## config.mk

```make
export PLATFORM = asap7
export DESIGN_NAME = vctr_frame_parser_flat
export DESIGN_NICKNAME = d
export VERILOG_FILES = /design/src/rtl/vctr_pkg.sv /design/src/rtl/vctr_frame_parser_if.sv /design/src/rtl/vctr_byte_ram.sv /design/src/rtl/vctr_frame_parser.sv /design/src/flat_wrapper.sv
export SDC_FILE = /design/constraint.sdc
export NUM_CORES = 1
export LEC_CHECK = 0
export BUFFER_PORTS_ARGS = -buffer_cell BUFx4_ASAP7_75t_R
export CAP_MARGIN = 5
export CORE_AREA = 3 3 14.6 14.8
export CORNER = BC
export CTS_BUF_LIST = BUFx4_ASAP7_75t_R
export DETAILED_ROUTE_END_ITERATION = 16
export DIE_AREA = 0 0 17.6 17.8
export HOLD_SLACK_MARGIN = 15.0
export PLACE_DENSITY_LB_ADDON = 0.12
export SLEW_MARGIN = 25
export SYNTH_ARGS = -nofsm -noshare
export SYNTH_HDL_FRONTEND = slang
export SYNTH_SLANG_ARGS = --single-unit
```

## constraint.sdc

```tcl
# times in ps, capacitances in fF
create_clock -name clock -period 290 [get_ports clock]
set_clock_uncertainty 20 [all_clocks]
set_input_delay 43.5 -clock clock [delete_from_list [all_inputs] [get_ports clock]]
set_output_delay 43.5 -clock clock [all_outputs]
set_load 0.5 [all_outputs]
```

## src/rtl/vctr_pkg.sv

```systemverilog
// Shared definitions for the vctr frame parser: FSM encoding, default
// start-of-frame byte and the length check used by the LEN state.
package vctr_pkg;

  typedef enum logic [2:0] {
    ST_IDLE    = 3'd0,
    ST_LEN     = 3'd1,
    ST_PAYLOAD = 3'd2,
    ST_CHK     = 3'd3,
    ST_DRAIN   = 3'd4
  } vctr_state_e;

  localparam logic [7:0] VCTR_HDR_DEFAULT = 8'hA5;

  // A length byte is usable when it names at least one byte and fits the buffer.
  function automatic logic vctr_len_ok(input logic [7:0] len, input logic [7:0] max_len);
    return (len != 8'h00) && (len <= max_len);
  endfunction

endpackage

```

## src/rtl/vctr_frame_parser_if.sv

```systemverilog
// Byte-level bus between the UART rx stage, the frame parser and the
// vector-out stage, plus the parser's status strobes.
interface vctr_frame_parser_if;
  logic [7:0] rx_byte;
  logic       rx_valid;
  logic [7:0] out_data;
  logic       out_valid;
  logic       out_ready;
  logic       frame_ok;
  logic       frame_err;
  logic       overrun;
  logic       busy;

  modport master (
    output rx_byte, rx_valid, out_ready,
    input  out_data, out_valid, frame_ok, frame_err, overrun, busy
  );

  modport slave (
    input  rx_byte, rx_valid, out_ready,
    output out_data, out_valid, frame_ok, frame_err, overrun, busy
  );
endinterface

```

## src/rtl/vctr_byte_ram.sv

```systemverilog
// Payload store: DEPTH x 8 bits, synchronous write, combinational read.
// Contents are deliberately not reset.
module vctr_byte_ram #(
  parameter int DEPTH = 8,
  parameter int AW    = $clog2(DEPTH + 1)
) (
  input  logic          clock,
  input  logic          we,
  input  logic [AW-1:0] waddr,
  input  logic [7:0]    wdata,
  input  logic [AW-1:0] raddr,
  output logic [7:0]    rdata
);

  localparam int            IW      = (DEPTH > 1) ? $clog2(DEPTH) : 1;
  localparam logic [AW-1:0] DEPTH_A = AW'(DEPTH);

  logic [7:0] mem [DEPTH];

  always_ff @(posedge clock) begin
    if (we && (waddr < DEPTH_A)) begin
      mem[IW'(waddr)] <= wdata;
    end
  end

  // Out-of-range reads return zero rather than X.
  assign rdata = (raddr < DEPTH_A) ? mem[IW'(raddr)] : 8'h00;

endmodule

```

## src/rtl/vctr_frame_parser.sv

```systemverilog
// Parses HDR / length / payload / xor-checksum frames from a UART byte
// stream and replays accepted payloads to a ready/valid downstream stage.
//
// state      | meaning
// -----------+-------------------------------------------------------
// ST_IDLE    | waiting for the HDR byte, everything else ignored
// ST_LEN     | next byte is the payload length
// ST_PAYLOAD | storing payload bytes, folding them into the checksum
// ST_CHK     | next byte is compared against the running checksum
// ST_DRAIN   | replaying the buffer downstream; rx bytes are dropped
module vctr_frame_parser
  import vctr_pkg::*;
#(
  parameter int         MAX_LEN = 8,
  parameter logic [7:0] HDR     = VCTR_HDR_DEFAULT,
  parameter int         TIMEOUT = 1000
) (
  input logic                 clock,
  input logic                 nrst,
  vctr_frame_parser_if.slave  bus
);

  localparam int              IDX_W     = $clog2(MAX_LEN + 1);
  localparam int              TMO_W     = $clog2(TIMEOUT + 1);
  localparam logic [7:0]      MAX_LEN_B = 8'(MAX_LEN);
  localparam logic [TMO_W-1:0] TMO_LOAD = TMO_W'(TIMEOUT - 1);

  vctr_state_e       state_q, state_d;
  logic [7:0]        len_q, len_d;
  logic [7:0]        chk_q, chk_d;
  logic [IDX_W-1:0]  idx_q, idx_d;
  logic [IDX_W-1:0]  rd_q, rd_d;
  logic [TMO_W-1:0]  tmo_q, tmo_d;

  logic              ram_we;
  logic [7:0]        ram_rdata;
  logic              ok_c, err_c, ovr_c;
  logic [7:0]        idx_ext, rd_ext;

  assign idx_ext = 8'(idx_q);
  assign rd_ext  = 8'(rd_q);

  vctr_byte_ram #(
    .DEPTH (MAX_LEN),
    .AW    (IDX_W)
  ) u_byte_ram (
    .clock (clock),
    .we    (ram_we),
    .waddr (idx_q),
    .wdata (bus.rx_byte),
    .raddr (rd_q),
    .rdata (ram_rdata)
  );

  always_ff @(posedge clock) begin
    if (!nrst) begin
      state_q <= ST_IDLE;
      len_q   <= '0;
      chk_q   <= '0;
      idx_q   <= '0;
      rd_q    <= '0;
      tmo_q   <= '0;
    end else begin
      state_q <= state_d;
      len_q   <= len_d;
      chk_q   <= chk_d;
      idx_q   <= idx_d;
      rd_q    <= rd_d;
      tmo_q   <= tmo_d;
    end
  end

  always_comb begin
    state_d = state_q;
    len_d   = len_q;
    chk_d   = chk_q;
    idx_d   = idx_q;
    rd_d    = rd_q;
    tmo_d   = tmo_q;
    ram_we  = 1'b0;
    ok_c    = 1'b0;
    err_c   = 1'b0;
    ovr_c   = 1'b0;

    case (state_q)
      ST_IDLE: begin
        if (bus.rx_valid && (bus.rx_byte == HDR)) begin
          state_d = ST_LEN;
          tmo_d   = TMO_LOAD;
          idx_d   = '0;
          rd_d    = '0;
          chk_d   = '0;
        end
      end

      ST_LEN, ST_PAYLOAD, ST_CHK: begin
        if (bus.rx_valid) begin
          tmo_d = TMO_LOAD;
          // HDR-valued bytes land here as ordinary data, never as a resync.
          case (state_q)
            ST_LEN: begin
              if (vctr_len_ok(bus.rx_byte, MAX_LEN_B)) begin
                len_d   = bus.rx_byte;
                chk_d   = bus.rx_byte;
                state_d = ST_PAYLOAD;
              end else begin
                err_c   = 1'b1;
                state_d = ST_IDLE;
              end
            end
            ST_PAYLOAD: begin
              ram_we = 1'b1;
              chk_d  = chk_q ^ bus.rx_byte;
              idx_d  = idx_q + IDX_W'(1);
              if ((idx_ext + 8'd1) == len_q) begin
                state_d = ST_CHK;
              end
            end
            default: begin
              if (bus.rx_byte == chk_q) begin
                ok_c    = 1'b1;
                rd_d    = '0;
                state_d = ST_DRAIN;
              end else begin
                err_c   = 1'b1;
                state_d = ST_IDLE;
              end
            end
          endcase
        end else if (tmo_q == '0) begin
          err_c   = 1'b1;
          state_d = ST_IDLE;
        end else begin
          tmo_d = tmo_q - TMO_W'(1);
        end
      end

      ST_DRAIN: begin
        ovr_c = bus.rx_valid;
        if (bus.out_ready) begin
          rd_d = rd_q + IDX_W'(1);
          if ((rd_ext + 8'd1) == len_q) begin
            state_d = ST_IDLE;
          end
        end
      end

      default: begin
        state_d = ST_IDLE;
      end
    endcase
  end

  // Everything visible is forced quiet while nrst is low, even before the first edge.
  assign bus.out_valid = nrst && (state_q == ST_DRAIN);
  assign bus.out_data  = bus.out_valid ? ram_rdata : 8'h00;
  assign bus.frame_ok  = nrst && ok_c;
  assign bus.frame_err = nrst && err_c;
  assign bus.overrun   = nrst && ovr_c;
  assign bus.busy      = nrst && (state_q != ST_IDLE);

endmodule

```

## src/flat_wrapper.sv

```systemverilog
// flat-port wrapper written by rule: the top's interface ports become plain ports
module vctr_frame_parser_flat import vctr_pkg::*;
#(
  parameter int         MAX_LEN = 8,
  parameter logic [7:0] HDR     = VCTR_HDR_DEFAULT,
  parameter int         TIMEOUT = 1000
)
  (clock, nrst, bus_rx_byte, bus_rx_valid, bus_out_ready, bus_out_data, bus_out_valid, bus_frame_ok, bus_frame_err, bus_overrun, bus_busy);
  vctr_frame_parser_if bus_i ();
  input logic clock;
  input logic nrst;
  input wire logic [$bits(bus_i.rx_byte)-1:0] bus_rx_byte;
  input wire logic [$bits(bus_i.rx_valid)-1:0] bus_rx_valid;
  input wire logic [$bits(bus_i.out_ready)-1:0] bus_out_ready;
  output wire logic [$bits(bus_i.out_data)-1:0] bus_out_data;
  output wire logic [$bits(bus_i.out_valid)-1:0] bus_out_valid;
  output wire logic [$bits(bus_i.frame_ok)-1:0] bus_frame_ok;
  output wire logic [$bits(bus_i.frame_err)-1:0] bus_frame_err;
  output wire logic [$bits(bus_i.overrun)-1:0] bus_overrun;
  output wire logic [$bits(bus_i.busy)-1:0] bus_busy;
  assign bus_i.rx_byte = bus_rx_byte;
  assign bus_i.rx_valid = bus_rx_valid;
  assign bus_i.out_ready = bus_out_ready;
  assign bus_out_data = bus_i.out_data;
  assign bus_out_valid = bus_i.out_valid;
  assign bus_frame_ok = bus_i.frame_ok;
  assign bus_frame_err = bus_i.frame_err;
  assign bus_overrun = bus_i.overrun;
  assign bus_busy = bus_i.busy;
  vctr_frame_parser #(.MAX_LEN(MAX_LEN), .HDR(HDR), .TIMEOUT(TIMEOUT)) u_core (.clock(clock), .nrst(nrst), .bus(bus_i));
endmodule
```

# After elaboration in Yosys (flattened, before gate mapping)
# Memories as Yosys holds them, arrays and structs flattened. A register that Yosys moved wholly into a read port is not among the register bits.
# Cells that the tools add are included.
[classes] reduce_logical=22 order_cmp=3 n_eq_ne=20 mux=48 bitwise_logic=1 n_addsub=5
[op_table] cell="$mux 8" n=5
[op_table] cell="$pmux 8 s2" n=2
[op_table] cell="$mux 10" n=3
[op_table] cell="$mux 4" n=7
[op_table] cell="$mux 3" n=9
[op_table] cell="$eq 8x8->1" n=3
[op_table] cell="$pmux 10 s2" n=1
[op_table] cell="$mux 1" n=15
[op_table] cell="$pmux 4 s3" n=1
[op_table] cell="$add 4x1->5 const B" n=2
[op_table] cell="$logic_not 10->1" n=1
[op_table] cell="$reduce_and 5->1" n=2
[op_table] cell="$sub 10x1->10 const B" n=1
[op_table] cell="$pmux 3 s3" n=1
[op_table] cell="$add 4x1->4 const B" n=2
[op_table] cell="$eq 8x8->1 const B" n=1
[op_table] cell="$le 8x4->1 const B" n=1
[op_table] cell="$logic_and 1x1->1" n=8
[op_table] cell="$lt 4x4->1 const B" n=2
[op_table] cell="$ne 2x1->1 const B" n=4
[op_table] cell="$pmux 4 s2" n=1
[op_table] cell="$reduce_and 4->1" n=2
[op_table] cell="$reduce_bool 8->1" n=1
[op_table] cell="$xor 8x8->8" n=1
[op_table] cell="other kinds (18)" n=23
[totals] input_bits=12 register_bits=37 n_memories=1 mem_bits_rw=64 output_inout_bits=13 wordCells=106
[memory_table] name="u_core.u_byte_ram.mem" depth=8 width=8 rd=1 rd_ports_with_merged_regs=1 wr=1 line="vctr_byte_ram.sv:18" text="logic [7:0] mem [DEPTH];"

# Longest topological paths before layout
# Gate-level depths: netlist of the first run.
[logic_depth] word_depth=7 ltp_mapped=10 depth_no_buf=6

# By module
# Synthesis of the first run repeated with hierarchy kept, for this count alone.
[hier_totals] cells_unflattened=627 area_unflattened_um2=82.581
[by_module_without_submodules] mod="vctr_byte_ram" n_inst=1 seq_area_each_um2=18.662 cells_per_inst=321 area_per_inst_um2=45.154
[by_module_without_submodules] mod="vctr_frame_parser" n_inst=1 seq_area_each_um2=10.789 cells_per_inst=306 area_per_inst_um2=37.427

# Worst setup path before layout of the first run
# No wires, ideal clock.
[synth_path] kind="register -> register" from="reg u_core.state_q[2]" to="mem u_core.u_byte_ram.mem[6][6]" setup_time_ps=15.1 path_stages_with_launch=10 synth_period_minus_slack_ps=253.4 t_arrival_ps=218.3 path_slack_ps=36.6 path_cell_list="DFFHQNx1 -> INVx1 -> OR3x1 -> BUFx6f -> OR3x2 -> OR4x1 -> BUFx6f -> BUFx12f -> NAND2x1 -> OA21x2"
[synth_between] elab_chain_len=7 elab_cells_between_ends=10 classes_between="eq/ne (3); mux (5); reduce/logical (2)"
[synth_lines] item="start, declared" line="vctr_frame_parser.sv:28" text="vctr_state_e state_q, state_d;"
[synth_lines] item="start signal, assigned" line="vctr_frame_parser.sv:64" text="state_q <= state_d;"
[synth_lines] item="$eq 3x2->1" line="vctr_frame_parser.sv:85, vctr_frame_parser.sv:100"
[synth_lines] item="$mux 1" line="vctr_frame_parser.sv:100" text="case (state_q)"
[synth_lines] item="$mux 1" line="vctr_frame_parser.sv:97" text="if (bus.rx_valid) begin"
[synth_lines] item="$mux 1 *" line="vctr_frame_parser.sv:85" text="case (state_q)"
[synth_lines] item="$logic_and 1x1->1 *" line="vctr_byte_ram.sv:21" text="if (we && (waddr < DEPTH_A)) begin"
[synth_lines] item="$mux 1 *" line="vctr_byte_ram.sv:21"
[synth_lines] item="$mux 1 (implied by the code) *" line="vctr_byte_ram.sv:22" text="mem[IW'(waddr)] <= wdata;"
[synth_lines] item="end, declared" line="vctr_byte_ram.sv:18"
# Mark *: on every way between the ends. The rest lies on a longest branch, timed or not.

# Worst setup path after layout of the first run
[layout_path] from="reg u_core.chk_q[5]" to="out bus_frame_err"
[layout_between] elab_chain_len=6
[layout_lines] item="start, declared" line="vctr_frame_parser.sv:30" text="logic [7:0] chk_q, chk_d;"
[layout_lines] item="start signal, assigned" line="vctr_frame_parser.sv:66" text="chk_q <= chk_d;"
[layout_lines] item="$eq 8x8->1" line="vctr_frame_parser.sv:120" text="if (bus.rx_byte == chk_q) begin"
[layout_lines] item="$mux 1" line="vctr_frame_parser.sv:120"
[layout_lines] item="$pmux 1 s2" line="vctr_frame_parser.sv:100"
[layout_lines] item="$mux 1" line="vctr_frame_parser.sv:97"
[layout_lines] item="$mux 1" line="vctr_frame_parser.sv:85"
[layout_lines] item="$logic_and 1x1->1" line="vctr_frame_parser.sv:158" text="assign bus.frame_err = nrst && err_c;"
[layout_lines] item="end, declared" line="flat_wrapper.sv:18" text="output wire logic [$bits(bus_i.frame_err)-1:0] bus_frame_err;"
# Every way passes these cells.

==> out/qor.txt, run 1 <==
Utilization after layout: 68.7%
Starting density of the core: 63.5%
Largest net degree at the start of global routing: 29
Clock buffer count from CTS: 9
Result of the run: finished clean
Clock transition at the registers of the reported paths: 22 ps
FMAX: 3.49 GHz
Worst EP arrival: 223 ps
CORE AREA: 131 sq um
Clk pwr share: 17.8%
Worst-margin pin slew: 68.4 ps
Clock buffer depth: 2
Die Y-Extent: 17.8 um
Final wirelength: 1.66 mm
Worst path cell trace: XNOR2x2 > OR5x1 > OR3x1 > AND4x1 > OA21x2 > BUFx6f
FF+latch count, synth: 104
Post-synthesis cell type count: 34
HP Start: bus_rx_valid
Port buffer count: 24
Dpl hpwl: 1.11 mm
CTS tree: done
Antenna cells: 0
Sw Pwr: 485 uW
CP endpoint kind: output pin
Cell Area, Synth: 83.3 sq um
Synth Net Count: 676
Vias in the first global route: 5385
Routed vias/inst: 7.43
Initial DRC count: 162
Startpoint of the worst register-to-register path: u_core.state_q[0]
Max Slew Vio Count: 0
Seq/Total Area, Yosys: 36.4%
DIE AREA: 313 sq um
Synth Instances: 664
LEAKAGE: 0.0633 uW
Final setup violation count: 0
Placed Area: 85.1 sq um
Worst path max stage delay: 45 ps
Sw Ratio: 31.0%
Worst-Skew Late Latency: 50 ps
All-Layer GR Usage: 6.19%
R2r setup slk: 35 ps
Clock period minus worst slack: 287 ps
Worst Hold Class: in -> reg
Crit path max fanout: 2
Part of the power in registers: 47.3%
# rows: 42
Clk root buf: BUFx4
Crit Path Class: reg -> out
DRT antenna net count: 0
Fraction of layout cells with a size suffix above 1: 39.2%
Setup crit start: u_core.chk_q[5]
1st-pass router iterations: 4
Crit start category: register
Fill cells: 719
Multi-input gate area: 44.9 sq um
First-pass GRT wire length: 2.57 mm
Routability cong.: 0.513
Critical Path RT: 227 ps
Power Density: 17400 nW/um^2
Residual DRC: 0
GR Overflow Total: 0
H-Tree Depth: 3
Hold Vio Cnt, Final: 0
Via count: 5912
Register cell area after layout: 30.3 sq um
Final #Nets: 720
IO Pins: 25
Max cap viols: 0
Syn avg cell area: 0.125 sq um
Clock sink total: 104
Die Wd: 17.6 um
Area of all placed cells without fillers: 90.1 sq um
Relative slew slack: 78.6%
Final Cycle Share: 98.9%
Max stage delay cell, worst path: DFFHQNx1
Drt wl/cell: 2.08 um
Max VDD drop: 0.00620 V
Area Overhead vs Synth: 8.18%
P_int: 1080 uW
RSZ-0062 raised after global routing: true
Ys Warns: 1
Comb pwr share: 35.0%
[placed cells by master (no fill, tap or decap), drive strengths merged, types with 10 or more instances in the layout]
cell type	synthesis	layout
NAND2	106	106
DFFHQN	104	104
BUF	50	94
OA21	87	87
INV	65	69
OA211	42	42
OR3	33	33
AO21	29	29
AND3	29	29
AND4	21	21
NOR2	20	20
XNOR2	15	15
AND2	13	13
AOI21	10	10
[metal layers]
metal | global-route usage, % | routed length (um) | vias up
M1 | - | - | 2339
M2 | 13.7 | 620 | 3240
M3 | 12.7 | 843 | 294
M4 | 1.64 | 153 | 39
M5 | 1.81 | 41 | 0
M6 | 0 | 0 | 0
M7 | 0 | 0 | -
[path summary, 6_finish.rpt]
path / cells after the start / to
setup / recovery: 6 / bus_frame_err
hold / removal: 3 / u_core.state_q[2]
setup reg to reg: 8 / u_core.u_byte_ram.mem[5][6]
hold reg to reg: 1 / u_core.len_q[5]
[power by group through the flow]
stage | clock network [uW] | registers (uW) | logic [uW]
2_1_floorplan | 0 | 756 | 463
3_3_place_gp | 0 | 762 | 497
3_5_place_dp | 0 | 764 | 500
4_1_cts | 279 | 741 | 526
5_1_grt | 294 | 747 | 570
6_report | 278 | 741 | 548
[state kept, by name, indices dropped and copies added (netlist names), named ones only]
signal                 cells
u_core.u_byte_ram.mem     64
u_core.state_q             3
u_core.len_q               8
u_core.tmo_q              10
u_core.chk_q               8
u_core.rd_q                4
u_core.idx_q               4
[what timing repair did]
item,in CTS,in global routing
setup endpoints to repair,9,10
pin swaps,7,6
setup buffers,8,12
hold endpoints to repair,63,0
resized for setup,8,11
hold buffers,12,0
gates cloned,0,3
[through the flow]
step                TNS [ps]  total power (uW)  hold WS (ps)  std cells  setup WS [ps]
finish                     0              1570          17.0        796           3.31
global route           -5.64              1610          15.8        796          -3.72
CTS                    -3.66              1550          15.4        781          -1.43
detailed placement         0              1260          18.7        746           19.4
global placement           0              1260          18.4        746           24.2
floorplan                  0              1220          17.3        664           36.6
[worst max-delay path, delay by kind of cell, from the launching register on]
kind | cells | cell delay (ps)
buffers and inverters | 1 | 12
XOR/XNOR | 1 | 27
flip-flops | 1 | 45
AO/OA/AOI/OAI | 1 | 18
AND/OR/NAND/NOR | 3 | 72
[cells by family after synthesis]
| family | Yosys count | share of synthesized area, % |
|---|---|---|
| compound gates | 179 | 22.8 |
| xor+xnor | 20 | 3.85 |
| buf+inv | 115 | 9.74 |
| flops | 104 | 36.4 |
| simple gates | 246 | 27.2 |
[cell type report]
class | count | share of cell area, %
clock buffers | 11 | 1.25
clock inverters | 4 | 0.324
inverters | 65 | 3.20
multi-input cells | 445 | 49.9
flip-flops and latches | 104 | 33.7
well taps | 84 | 2.72
repair buffers | 83 | 8.93
[synthesized netlist by cell type (all sizes together)]
cell	instances	area share [%]
AND2	13	1.4
AND3	29	3.0
AND4	21	2.6
AND5	3	0.63
AO21	29	3.0
AO22	1	0.18
AO32	5	0.70
AOI21	10	1.4
AOI211	2	0.42
BUF	50	6.3
DFFHQN	104	36
INV	65	3.4
NAND2	106	11
NAND3	1	0.19
NOR2	20	2.1
NOR3	3	0.58
OA21	87	11
OA211	42	5.9
OA31	1	0.26
OAI21	2	0.28
OR2	8	0.84
OR3	33	3.5
OR4	7	0.86
OR5	2	0.28
XNOR2	15	2.9
XOR2	5	0.96
(Power assumes the default switching activity.)
==> run 2, diff against run 1 <==
--- a/config.mk
+++ b/config.mk
@@ -9,9 +9,10 @@
 export CAP_MARGIN = 5
 export CORE_AREA = 3 3 14.6 14.8
 export CORNER = BC
-export CTS_BUF_LIST = BUFx4_ASAP7_75t_R
+export CTS_BUF_LIST = BUFx2_ASAP7_75t_R BUFx4_ASAP7_75t_R BUFx8_ASAP7_75t_R
 export DETAILED_ROUTE_END_ITERATION = 16
 export DIE_AREA = 0 0 17.6 17.8
+export GPL_TIMING_DRIVEN = 0
 export HOLD_SLACK_MARGIN = 15.0
 export PLACE_DENSITY_LB_ADDON = 0.12
 export SLEW_MARGIN = 25
==> out/qor.txt, run 2 (same netlist as run 1, synthesis figures left out) <==
CTS tree: done
FMAX: 3.43 GHz
Sw Ratio: 32.6%
1st-pass router iterations: 4
Crit path max fanout: 3
Largest regs: u_core.u_byte_ram.mem x64, u_core.tmo_q x10
Failing checks: setup timing
Leading cell types in the layout, fill and taps excluded: NAND2x1, DFFHQNx1, OA21x2
Startpoint of the worst register-to-register path: u_core.state_q[2]
Top reg by flops: u_core.u_byte_ram.mem
Final #Nets: 734
Clock sink total: 104
Final wirelength: 1.72 mm
Clock buffer depth: 2
Routed vias/inst: 7.26
Drt wl/cell: 2.12 um
All-Layer GR Usage: 6.48%
Crit Path Class: reg -> out
Max cap viols: 0
Dpl hpwl: 1.21 mm
Setup Total Neg Slack: -1.29 ps
Setup crit start: u_core.chk_q[4]
Max VDD drop: 0.00748 V
Area of all placed cells without fillers: 93.7 sq um
IO Pins: 25
RSZ-0062 raised after global routing: true
Sw Pwr: 526 uW
Result of the run: finished with violations
Clock transition at the registers of the reported paths: 26 ps
Relative slew slack: 80.2%
Crit start category: register
Antenna cells: 0
Clock period minus worst slack: 291 ps
Final WS setup: -1.29 ps
Die Wd: 17.6 um
CP endpoint kind: output pin
GR Overflow Total: 0
Area Overhead vs Synth: 12.5%
Clk root buf: BUFx4
DRT antenna net count: 0
Initial DRC count: 164
Final setup violation count: 1
Max Slew Vio Count: 0
DIE AREA: 313 sq um
HP Start: bus_rx_byte[5]
Largest net degree at the start of global routing: 20
LEAKAGE: 0.0709 uW
Via count: 5887
Clock buffer count from CTS: 9
# rows: 42
P_int: 1090 uW
Die Y-Extent: 17.8 um
Worst EP arrival: 228 ps
Placed Area: 87.9 sq um
Layout Cells excl Fill: 811
Overall power: 1610 uW
Utilization after layout: 71.5%
Part of the power in registers: 46.0%
CORE AREA: 131 sq um
Final Cycle Share: 100%
H-Tree Depth: 3
Worst Hold Class: in -> reg
Residual DRC: 0
Worst-margin pin slew: 63.3 ps
Routability cong.: 0.540
Placed insts: 769
Power Density: 17200 nW/um^2
Worst-Skew Late Latency: 52 ps
Clk pwr share: 19.5%
Max reg flops: 64
Comb pwr share: 34.4%
First-pass GRT wire length: 2.68 mm
Starting density of the core: 63.5%
Hold Vio Cnt, Final: 0
Fraction of layout cells with a size suffix above 1: 41.0%
Vias in the first global route: 5445
Port buffer count: 21
Critical Path RT: 227 ps
Leading cell type in the layout, fill and taps excluded: NAND2x1
[run 2: cell count changes in the layout (fill, tap and decap cells not counted), sizes merged]
cell,before,now
BUF,94,107
CKINVDC,0,1
INV,69,70
[run 2: per-layer routing]
layer	routed length [um]	global-route usage, %	vias to the layer above
M1	-	-	2368
M2	642	14.2	3169
M3	883	13.5	317
M4	160	2.20	33
M5	33	1.35	0
M6	0	0	0
M7	0	0	-
[run 2: layout make-up]
class,count,area [sq um]
plain buffers,50,5.98
clock buffers,10,0.991
clock inverters,6,0.933
fillers,702,37.4
inverters,65,2.87
multi-input cells,445,45.1
flip-flops and latches,104,30.4
well taps,84,2.45
repair buffers,47,4.99
[run 2: final timing paths]
check	end	slack, ps	cells after the start
max	bus_frame_err	-1	6
min	u_core.u_byte_ram.mem[1][5]	19	3
max reg2reg	u_core.u_byte_ram.mem[1][6]	17	10
min reg2reg	u_core.len_q[5]	20	1
[run 2: through the flow]
step | setup slack [ps] | hold WS [ps]
after global routing | -6.51 | 17.4
after CTS | -1.94 | 16.3
after floorplan | 36.6 | 17.3
final | -1.29 | 18.9
after detailed placement | 18.4 | 19.3
after global placement | 20.4 | 18.3
[run 2: timing repair]
action | CTS | global route
hold buffers | 3 | 0
endpoints found under the setup margin | 12 | 10
resized for setup | 22 | 26
pin swaps | 8 | 28
hold endpoints to repair | 15 | 0
cloned | 0 | 2
setup buffers | 13 | 8
[run 2: critical path, cell delays in order, from the launching register on]
cell	delay [ps]
DFFHQNx1	46
XNOR2x2	27
OR5x1	38
OR3x1	22
AND4x1	13
OA21x2	18
BUFx6f	12
[run 2: power by group through the flow]
stage	combinational [uW]	clock, uW	sequential (uW)
global route	577	329	748
floorplan	463	0	756
detailed placement	514	0	763
CTS	549	315	740
global placement	509	0	762
finish	555	314	742
==> run 3, diff against run 2 <==
--- a/config.mk
+++ b/config.mk
@@ -7,11 +7,11 @@
 export LEC_CHECK = 0
 export BUFFER_PORTS_ARGS = -buffer_cell BUFx4_ASAP7_75t_R
 export CAP_MARGIN = 5
-export CORE_AREA = 3 3 14.6 14.8
+export CORE_AREA = 3 3 19.4 11.5
 export CORNER = BC
 export CTS_BUF_LIST = BUFx2_ASAP7_75t_R BUFx4_ASAP7_75t_R BUFx8_ASAP7_75t_R
 export DETAILED_ROUTE_END_ITERATION = 16
-export DIE_AREA = 0 0 17.6 17.8
+export DIE_AREA = 0 0 22.4 14.5
 export GPL_TIMING_DRIVEN = 0
 export HOLD_SLACK_MARGIN = 15.0
 export PLACE_DENSITY_LB_ADDON = 0.12
==> out/qor.txt, run 3 (same netlist as run 1, synthesis figures left out) <==
CP endpoint kind: output pin
Clock buffer count from CTS: 9
Antenna cells: 0
Startpoint of the worst register-to-register path: u_core.state_q[1]
Final wirelength: 1.71 mm
CORE AREA: 133 sq um
Max VDD drop: 0.00748 V
DIE AREA: 325 sq um
LEAKAGE: 0.0667 uW
Relative slew slack: 79.0%
Power Density: 17300 nW/um^2
Die Wd: 22.4 um
Comb pwr share: 35.1%
Final setup violation count: 0
H-Tree Depth: 3
Worst-margin pin slew: 67.2 ps
Final #Nets: 728
Residual DRC: 0
Routed vias/inst: 7.64
Overall power: 1570 uW
Worst EP arrival: 225 ps
P_int: 1080 uW
Clock sink total: 104
Crit Path Class: reg -> out
FMAX: 3.47 GHz
Initial DRC count: 181
Worst path cell trace: XNOR2x2 > OR5x1 > OR3x1 > AND4x1 > OA21x2 > BUFx6f
All-Layer GR Usage: 6.40%
Port buffer count: 21
Vias in the first global route: 5503
First-pass GRT wire length: 2.76 mm
Clock buffer depth: 2
Sw Ratio: 31.4%
Via count: 5966
CTS tree: done
Part of the power in registers: 47.2%
Max stage delay cell, worst path: DFFHQNx1
Result of the run: finished clean
Max cap viols: 0
Die Y-Extent: 14.5 um
Worst-Skew Late Latency: 50 ps
Leading cell type in the layout, fill and taps excluded: NAND2x1
Top reg by flops: u_core.u_byte_ram.mem
HP Start: u_core.len_q[7]
DRT antenna net count: 0
# rows: 30
Leading cell types in the layout, fill and taps excluded: NAND2x1, DFFHQNx1, OA21x2
Dpl hpwl: 1.21 mm
Drt wl/cell: 2.19 um
Worst r2r dst: u_core.u_byte_ram.mem[1][7]
Worst Hold Class: reg -> reg
Clock transition at the registers of the reported paths: 25 ps
GR Overflow Total: 0
Final Cycle Share: 99.4%
Largest net degree at the start of global routing: 17
Hold path endpoint: u_core.len_q[7]
RSZ-0062 raised after global routing: true
Worst-case reg-to-reg path depth: 9
Starting density of the core: 62.8%
Max reg flops: 64
Placed insts: 745
Clk root buf: BUFx4
Worst path max stage delay: 45 ps
Max Slew Vio Count: 0
Fraction of layout cells with a size suffix above 1: 40.4%
Sw Pwr: 492 uW
R2r setup slk: 20 ps
Routability cong.: 0.546
Hold Vio Cnt, Final: 0
Hold path cells: 1
Setup Total Neg Slack: 0 ps
Crit path max fanout: 2
Clock period minus worst slack: 288 ps
Critical Path RT: 227 ps
IO Pins: 25
Clk pwr share: 17.7%
Fin Hold WS: 20.4 ps
Layout Cells excl Fill: 781
1st-pass router iterations: 3
Crit start category: register
Largest regs: u_core.u_byte_ram.mem x64, u_core.tmo_q x10
Area Overhead vs Synth: 9.19%
==> run 3: changes by cell type in the layout (fill, tap and decap cells not counted), moves of 3 or more <==
cell     previous run  this run
BUFx4              22        28
BUFx2              26        30
BUFx12f             8         4
BUFx4f              9         2
INVx2               0         3
==> run 3: layout make-up <==
type                       count  area [sq um]
multi-input combinational    445          45.0
inverter                      65          2.89
sequential                   104          30.4
clock buffer                  11          1.06
tap                           60          1.75
clock inverter                 5         0.394
buffer                        50          5.55
timing repair buffer          41          3.91
fill                         722          41.6
==> run 3: worst max-delay path by stage <==
stage                           start                          end  slack (ps)  depth (start not counted)
finish                u_core.chk_q[5]                bus_frame_err           2                          6
global route          u_core.chk_q[6]                bus_frame_err          -5                          6
CTS                   u_core.chk_q[6]                 bus_frame_ok         0.6                          5
detailed placement  u_core.state_q[1]              bus_out_data[2]          14                          5
global placement    u_core.state_q[1]              bus_out_data[1]          15                          5
floorplan           u_core.state_q[2]  u_core.u_byte_ram.mem[6][6]          37                          9
==> run 3: worst max-delay path, delay by kind of cell (launching register included) <==
family	cells	cell delay, ps
simple gates	3	73
flops	1	45
xor+xnor	1	27
compound gates	1	18
buf+inv	1	12
==> run 3: what timing repair did <==
action                     CTS  global route
setup buffers               12             5
setup endpoints to repair   12            10
hold endpoints to repair    12             0
resized for setup           17             9
hold buffers                 3             0
pin swaps                    8             5
==> run 3: metrics by stage <==
stage	area [sq um]	util, %	worst slack (ps)
after floorplan	83.3	-	36.6
after global placement	87.2	65.8	15.0
after detailed placement	87.2	65.8	13.8
after CTS	90.3	68.1	0.560
after global routing	90.9	68.6	-5.32
final	90.9	68.6	1.87
==> run 3: power by group through the flow <==
stage | combinational (uW) | sequential [uW] | clock (uW)
global placement | 506 | 762 | 0
finish | 550 | 740 | 278
CTS | 545 | 740 | 281
floorplan | 463 | 756 | 0
global route | 575 | 745 | 296
detailed placement | 511 | 763 | 0
==> run 3: per-layer routing <==
layer | global-route usage (%) | wire length [um] | up-vias
M7 | 0 | 0 | -
M6 | 0 | 0 | 0
M5 | 0.797 | 19 | 0
M4 | 2.15 | 203 | 28
M3 | 11.8 | 791 | 316
M2 | 16.1 | 698 | 3266
M1 | - | - | 2356
